File: src/rtl/vgg_fifo_pkg.sv
// Shared definitions for the FIFO unpacker: FSM state encoding, default
// geometry and the channel-index width helper.
package vgg_fifo_pkg;

  localparam int DEF_DATA_WIDTH = 32;
  localparam int DEF_CHANNEL    = 3;

  typedef enum logic [1:0] {
    IDLE  = 2'd0,
    ARM   = 2'd1,
    POP   = 2'd2,
    DRAIN = 2'd3
  } state_t;

  // A single-channel build still needs a 1-bit channel index port.
  function automatic int ch_bits(input int n);
    return (n > 1) ? $clog2(n) : 1;
  endfunction

endpackage

File: src/rtl/fifo_unpacker.sv
// Pops CHANNEL-wide words from a FIFO and replays them as a ready/valid
// stream of DATA_WIDTH samples, channel 0 (LSB slice) first.
module fifo_unpacker
  import vgg_fifo_pkg::*;
#(
  parameter int DATA_WIDTH = DEF_DATA_WIDTH,
  parameter int CHANNEL    = DEF_CHANNEL
) (
  input  logic                               clk,
  input  logic                               rst,
  input  logic                               en,
  input  logic                               fifo_empty,
  input  logic [DATA_WIDTH*CHANNEL-1:0]      fifo_data,
  output logic                               fifo_rd_req,
  output logic [DATA_WIDTH-1:0]              out_data,
  output logic [ch_bits(CHANNEL)-1:0]        out_ch,
  output logic                               out_last,
  output logic                               out_valid,
  input  logic                               out_ready,
  output logic [15:0]                        word_count
);

  localparam int              CH_W    = ch_bits(CHANNEL);
  localparam logic [CH_W-1:0] CH_ZERO = {CH_W{1'b0}};
  localparam logic [CH_W-1:0] LAST_CH = CH_W'(CHANNEL - 1);

  state_t                          state_r;
  state_t                          state_nxt_s;
  logic [DATA_WIDTH*CHANNEL-1:0]   hold_r;
  logic [CH_W-1:0]                 ch_r;
  logic [DATA_WIDTH-1:0]           out_data_r;
  logic                            out_valid_r;
  logic                            out_last_r;
  logic [15:0]                     word_count_r;

  logic                            pop_s;
  logic                            xfer_s;
  logic                            more_s;
  logic [CH_W-1:0]                 ch_inc_s;
  logic [DATA_WIDTH-1:0]           slice_s;

  // Handshake qualifiers; the pop strobe is gated by the live empty flag so
  // a FIFO that empties underneath us can never be popped.
  always_comb begin
    pop_s    = (state_r == POP) && !fifo_empty;
    xfer_s   = out_valid_r && out_ready;
    more_s   = en && !fifo_empty;
    ch_inc_s = ch_r + 1'b1;
  end

  // Slice of the held word for the channel that follows the current one.
  always_comb begin
    slice_s = {DATA_WIDTH{1'b0}};
    for (int i = 0; i < CHANNEL; i++) begin
      slice_s = (ch_inc_s == CH_W'(i)) ? hold_r[i*DATA_WIDTH +: DATA_WIDTH] : slice_s;
    end
  end

  // Next-state logic.
  always_comb begin
    state_nxt_s = state_r;
    case (state_r)
      IDLE: begin
        if (more_s) state_nxt_s = ARM;
        else        state_nxt_s = IDLE;
      end
      ARM: begin
        if (more_s) state_nxt_s = POP;
        else        state_nxt_s = IDLE;
      end
      POP: begin
        if (pop_s) state_nxt_s = DRAIN;
        else       state_nxt_s = IDLE;
      end
      DRAIN: begin
        if (xfer_s && out_last_r) begin
          if (more_s) state_nxt_s = POP;
          else        state_nxt_s = IDLE;
        end else begin
          state_nxt_s = DRAIN;
        end
      end
      default: state_nxt_s = IDLE;
    endcase
  end

  // State register.
  always_ff @(posedge clk) begin
    if (rst) state_r <= IDLE;
    else     state_r <= state_nxt_s;
  end

  // Holding register, channel counter, output beat and word counter.
  always_ff @(posedge clk) begin
    if (rst) begin
      hold_r       <= {(DATA_WIDTH*CHANNEL){1'b0}};
      ch_r         <= CH_ZERO;
      out_data_r   <= {DATA_WIDTH{1'b0}};
      out_valid_r  <= 1'b0;
      out_last_r   <= 1'b0;
      word_count_r <= 16'd0;
    end else if (pop_s) begin
      hold_r       <= fifo_data;
      ch_r         <= CH_ZERO;
      out_data_r   <= fifo_data[DATA_WIDTH-1:0];
      out_valid_r  <= 1'b1;
      out_last_r   <= (LAST_CH == CH_ZERO);
      word_count_r <= word_count_r + 16'd1;
    end else if (xfer_s && out_last_r) begin
      ch_r        <= CH_ZERO;
      out_data_r  <= {DATA_WIDTH{1'b0}};
      out_valid_r <= 1'b0;
      out_last_r  <= 1'b0;
    end else if (xfer_s) begin
      ch_r       <= ch_inc_s;
      out_data_r <= slice_s;
      out_last_r <= (ch_inc_s == LAST_CH);
    end
  end

  assign fifo_rd_req = pop_s;
  assign out_data    = out_data_r;
  assign out_ch      = ch_r;
  assign out_last    = out_last_r;
  assign out_valid   = out_valid_r;
  assign word_count  = word_count_r;

endmodule

File: config.mk
export PLATFORM = ihp-sg13g2
export DESIGN_NAME = fifo_unpacker
export DESIGN_NICKNAME = d
export VERILOG_FILES = /design/src/rtl/vgg_fifo_pkg.sv /design/src/rtl/fifo_unpacker.sv
export SDC_FILE = /design/constraint.sdc
export NUM_CORES = 1
export LEC_CHECK = 0
export BUFFER_PORTS_ARGS = -buffer_cell sg13g2_buf_2
export CAP_MARGIN = 20
export CORE_MARGIN = 18
export CORE_UTILIZATION = 50
export CTS_BUF_LIST = sg13g2_buf_2 sg13g2_buf_4 sg13g2_buf_8
export CTS_CLUSTER_DIAMETER = 100
export DETAILED_ROUTE_END_ITERATION = 6
export PLACE_DENSITY = 0.74
export SYNTH_ARGS = -nofsm -noshare
export SYNTH_HDL_FRONTEND = slang
export SYNTH_SLANG_ARGS = --single-unit
File: constraint.sdc
create_clock -name clk -period 1.6 [get_ports clk]
set_input_delay 0.24 -clock clk [delete_from_list [all_inputs] [get_ports clk]]
set_output_delay 0.24 -clock clk [all_outputs]
set_load 0.05 [all_outputs]
==> impl_metrics.env, run 1 <==
export IMPL_synth_top_cell_by_area="dfrbpq_1"
export IMPL_syn_area_per_cell_um2=17.4
export IMPL_synth_top_area_share=0.533
export IMPL_seqCellArea_um2=7350
export IMPL_ff2ff_setup_slack_ps=290
export IMPL_cts_resized=0
export IMPL_cap_violations=0
export IMPL_r2r_end="out_data[9]"
export IMPL_cts_setup_buffers=0
export IMPL_cts_htree_levels=5
export IMPL_core_area_um2=26900
export IMPL_cts_buffers=49
export IMPL_drive_above_1_share=0.187
export IMPL_clockBufferDepth=3
export IMPL_fmax_ghz=0.686
export IMPL_yosys_top_cells_area="dfrbpq_1, nand2_1, mux2_1"
export IMPL_min_period_ps=1460
export IMPL_cp_start_kind="flip-flop"
export IMPL_multi_input_area_um2=5620
export IMPL_max_slew_worst_pin_slew_ps=233
export IMPL_final_cell_mix="nand2_1, buf_2, dfrbpq_1, tiehi, a21oi_1"
export IMPL_peakVddDrop_mv=5.31
export IMPL_grt_pass1_vias=6807
export IMPL_ys_seq_elements=150
export IMPL_synth_area_um2=13800
export IMPL_r2r_start="state_r[1]"
export IMPL_slowest_stage="dfrbpq_1"
export IMPL_setup_viol=0
export IMPL_areaGrowthSynthToFinish_pct=27.2
export IMPL_cpMostUsedCell="buf_2"
export IMPL_leakagePower_uw=0.669
export IMPL_clk_latency_ps=310
export IMPL_metal4WireLength_um=433
export IMPL_drv_fanout=1
export IMPL_yosys_warnings=1
export IMPL_antenna_cells=0
export IMPL_tap_cells=0
export IMPL_cts_sinks=150
export IMPL_required_ps=1360
export IMPL_cp_end_kind="output port"
export IMPL_hold_viol=0
export IMPL_worstPathArrival_ps=1220
export IMPL_syn_inst=792
export IMPL_grt_pass1_wl_mm=44.6
export IMPL_worst_setup_path_type="flip-flop to output port"
export IMPL_worst_path_max_fanout=8
export IMPL_grt_overflow=0
export IMPL_hpwl_mm=21.9
export IMPL_antenna_found_initial=0
export IMPL_path_clk_slew_ps=30
export IMPL_drt_wl_total_mm=28.1
export IMPL_crit_start="state_r[1]"
export IMPL_violations="fanout limit"
export IMPL_drv_slew=0
export IMPL_period_share=0.911
export IMPL_cts_tree="built"
export IMPL_vias=6398
export IMPL_ff2ff_path_depth=6
export IMPL_crit_end="fifo_rd_req"
export IMPL_vias_per_cell=5.38
export IMPL_drt_metal2_wl_mm=15.1
export IMPL_start_util=0.513
export IMPL_portBuffers=153
export IMPL_layout_commonest_cell="nand2_1"
export IMPL_critical_path_max_stage_delay_ps=280
export IMPL_max_slew_margin=0.907
export IMPL_rows=43
export IMPL_first_pass_iters=4
export IMPL_io_pins=154
export IMPL_power_uw=8810
export IMPL_place_congestion=0.532
export IMPL_die_h_um=202
export IMPL_fin_nets=1283
export IMPL_yosysSeqAreaShare=0.533
export IMPL_groute_usage_overall=0.0923
export IMPL_ys_flop_type="dfrbpq_1"
export IMPL_crit_chain="nand2_1 -> inv_4 -> buf_2 -> buf_2"
export IMPL_fillerInstances=1413
export IMPL_rsz0062_at_grt="false"
export IMPL_final_setup_skew_ps=6.94
export IMPL_routed_wl_metal3_mm=12.5
export IMPL_synth_cell_type_count=30
export IMPL_ant_nets=0
export IMPL_die_area_um2=40800
export IMPL_hp_class="input pin to flip-flop"
export IMPL_drc=0
export IMPL_wl_per_cell_um=23.6
export IMPL_status="finished with violations"
export IMPL_routed_top_layer="Metal5"
export IMPL_drt_iter0_markers=244
export IMPL_fp_dieW_um=202
export IMPL_ctsHoldBuffers=0
export IMPL_p_per_area_nw_per_um2=502
export IMPL_tns_ps=0
export IMPL_root_buffer="buf_8"
export IMPL_grt_max_degree=17
[power breakdown]
| part | switching, uW | internal, uW |
|---|---|---|
| Combinational | 156 | 103 |
| Clock | 1180 | 2260 |
| Sequential | 8.22 | 5110 |
[sequential cells by signal, indices dropped and copies added (netlist names)]
name	flops
out_valid	1
out_last	1
state_r	2
out_ch	2
hold_r	96
word_count	16
out_data	32
[cells in the mapped netlist (2+ instances only)]
library cell / count
nand3_1: 7
buf_4: 17
inv_1: 2
a21oi_1: 106
nor2_1: 43
nand4_1: 5
and2_1: 36
buf_8: 8
nor2_2: 2
o21ai_1: 6
dfrbpq_1: 150
buf_1: 21
nand2b_1: 4
and4_1: 3
nor3_1: 35
mux2_1: 67
or3_1: 5
nor2b_1: 4
nand2_1: 200
a221oi_1: 33
xor2_1: 5
buf_2: 23
xnor2_1: 3
[worst min path at each step]
stage / start / slack (ps) / depth (start not counted) / endpoint
after floorplan: hold_r[0] / 280 / 2 / hold_r[0]
after global placement: hold_r[92] / 280 / 2 / hold_r[92]
after detailed placement: hold_r[16] / 290 / 2 / hold_r[16]
after CTS: fifo_data[93] / 90 / 3 / hold_r[93]
after global routing: fifo_data[42] / 80 / 3 / hold_r[42]
final: fifo_data[60] / 100 / 3 / hold_r[60]
[cells by family (layout without fill, tap and decap cells)]
kind of cell	count (synthesis)	after routing	share of synthesized area
simple gates	348	348	0.202
flops	150	150	0.533
compound gates	146	146	0.109
buf+inv	72	321	0.0593
mux	67	67	0.0881
xor+xnor	8	8	0.00842
other cells	1	150	0.000526
[per-layer routing]
layer,global-route usage,vias to the layer above
Metal1,-,3466
Metal2,0.229,2860
Metal3,0.148,69
Metal4,0.00130,3
Metal5,0,-
[layout make-up]
cell class	instances	area share
Clock buffer	49	0.0658
Inverter	3	0.00124
Tie cell	150	0.0620
Sequential cell	150	0.419
Timing Repair Buffer	259	0.129
Clock inverter	10	0.00310
Multi-Input combinational cell	569	0.320
[through the flow]
step                setup slack (ps)  cells  hold slack [ps]  utilization  cell area, um^2
detailed placement               190   1131              290        0.607            16300
global route                    3.60   1190             84.3        0.652            17600
CTS                             81.6   1190             85.1        0.652            17600
finish                           142   1190              105        0.652            17600
global placement                 224   1131              282        0.607            16300
floorplan                        389    941              276            -            14900
[critical path, delay by kind of cell (launching register included)]
kind,cells,cell delay [ps]
buffers and inverters,3,390
DFF,1,280
and+or+nand+nor,1,250
Power figures use the tool's default switching activity.
==> inputs of run 2 (changes only) <==
CORE_UTILIZATION = 30   (was 50)
CTS_BUF_LIST = sg13g2_buf_4 sg13g2_buf_8 sg13g2_buf_16   (was sg13g2_buf_2 sg13g2_buf_4 sg13g2_buf_8)
PLACE_DENSITY = 0.49   (was 0.74)
==> impl_metrics.env, run 2 (same netlist as run 1, synthesis figures left out) <==
export IMPL_violations="fanout limit"
export IMPL_fmax_ghz=0.726
export IMPL_required_ps=1360
export IMPL_rows=56
export IMPL_cp_start_kind="flip-flop"
export IMPL_areaGrowthSynthToFinish_pct=30.9
export IMPL_drv_fanout=1
export IMPL_path_clk_slew_ps=30
export IMPL_cp_end_kind="output port"
export IMPL_min_period_ps=1380
export IMPL_cpMostUsedCell="buf_2"
export IMPL_worstPathArrival_ps=1140
export IMPL_fin_nets=1301
export IMPL_whs_ps=41.2
export IMPL_drv_slew=0
export IMPL_max_slew_margin=0.892
export IMPL_hold_viol=0
export IMPL_final_cell_mix="nand2_1, buf_2, dfrbpq_1, tiehi, a21oi_1"
export IMPL_die_h_um=250
export IMPL_portBuffers=153
export IMPL_cts_htree_levels=5
export IMPL_cts_tree="built"
export IMPL_io_pins=154
export IMPL_setup_viol=0
export IMPL_leakagePower_uw=1.78
export IMPL_clk_latency_ps=370
export IMPL_wl_per_cell_um=25.2
export IMPL_drc=0
export IMPL_drt_wl_total_mm=30.5
export IMPL_largest_reg_flops=96
export IMPL_crit_chain="buf_2 -> buf_1 -> buf_2"
export IMPL_worst_setup_path_type="flip-flop to output port"
export IMPL_vias_per_cell=5.25
export IMPL_start_util=0.304
export IMPL_die_area_um2=62700
export IMPL_tap_cells=0
export IMPL_layout_commonest_cell="nand2_1"
export IMPL_ant_nets=0
export IMPL_antenna_cells=0
export IMPL_grt_max_degree=17
export IMPL_first_pass_iters=4
export IMPL_peakVddDrop_mv=7.00
export IMPL_rsz0062_at_grt="false"
export IMPL_fp_dieW_um=250
export IMPL_antenna_found_initial=0
export IMPL_hp_class="input pin to flip-flop"
export IMPL_cts_buffers=49
export IMPL_vias=6348
export IMPL_period_share=0.860
export IMPL_timing_critical_path_buf_inv=3
export IMPL_hpwl_mm=23.9
export IMPL_core_area_um2=45300
export IMPL_p_per_area_nw_per_um2=539
export IMPL_slowest_stage="dfrbpq_1"
export IMPL_cap_violations=0
export IMPL_drive_above_1_share=0.190
export IMPL_status="finished with violations"
export IMPL_place_congestion=0.528
export IMPL_largest_register="hold_r"
export IMPL_grt_pass1_wl_mm=47.2
export IMPL_final_setup_skew_ps=5.80
export IMPL_groute_usage_overall=0.0655
export IMPL_tns_ps=0
export IMPL_ctsHoldBuffers=0
export IMPL_cp_top_family="buffers and inverters"
export IMPL_grt_pass1_vias=6997
export IMPL_cts_sinks=150
export IMPL_clockBufferDepth=3
export IMPL_root_buffer="buf_8"
export IMPL_max_slew_worst_pin_slew_ps=272
export IMPL_drt_iter0_markers=267
export IMPL_worst_path_max_fanout=8
export IMPL_critical_path_max_stage_delay_ps=310
export IMPL_grt_overflow=0
export IMPL_cts_setup_buffers=0
-- run 2: worst paths after layout --
kind	from	endpoint	slack, ps	depth (start not counted)
worst max register to register	state_r[0]	hold_r[9]	300	8
worst min-delay path	fifo_data[81]	hold_r[81]	40	3
worst min register to register	hold_r[14]	hold_r[14]	290	2
worst max-delay path	out_ch[0]	out_ch[0]	220	3
-- run 2: timing repair --
action | in CTS | in global routing
resized for setup | 0 | 1
setup endpoints to repair | 0 | 1
endpoints found under the hold margin | 0 | 0
-- run 2: worst min-delay path: stages --
cell and delay, ps:
buf_2 60, nand2_1 30, a21oi_1 50
-- run 2: layout make-up --
class,count,area (um^2)
fillers,2930,27300
multi-input cells,569,5620
inverters,3,21.8
clock inverters,10,54.4
tie cells,150,1090
flip-flops and latches,150,7350
clock buffers,49,1500
repair buffers,277,2420
-- run 2: routing by layer --
metal	up-vias	wire (um)	global-route usage
Metal1	3521	-	-
Metal2	2784	15800	0.149
Metal3	41	14600	0.116
Metal4	2	137	0.0000694
Metal5	-	3	0
-- run 2: where the power goes --
part	switching, uW	internal (uW)
combinational	156	103
clock	1370	2980
sequential	7.53	5110
total	1530	8190
-- run 2: per-stage QoR --
| step | instances | worst slack [ps] | power (uW) | instance area (um^2) | utilization |
|---|---|---|---|---|---|
| 3_5_place_dp | 1149 | 188 | 5420 | 16500 | 0.364 |
| 5_1_grt | 1208 | 78.8 | 10000 | 18100 | 0.398 |
| 6_report | 1208 | 223 | 9720 | 18100 | 0.398 |
| 4_1_cts | 1208 | 95.9 | 9790 | 18100 | 0.398 |
| 2_1_floorplan | 941 | 389 | 5280 | 14900 | - |
| 3_3_place_gp | 1149 | 186 | 5420 | 16500 | 0.364 |
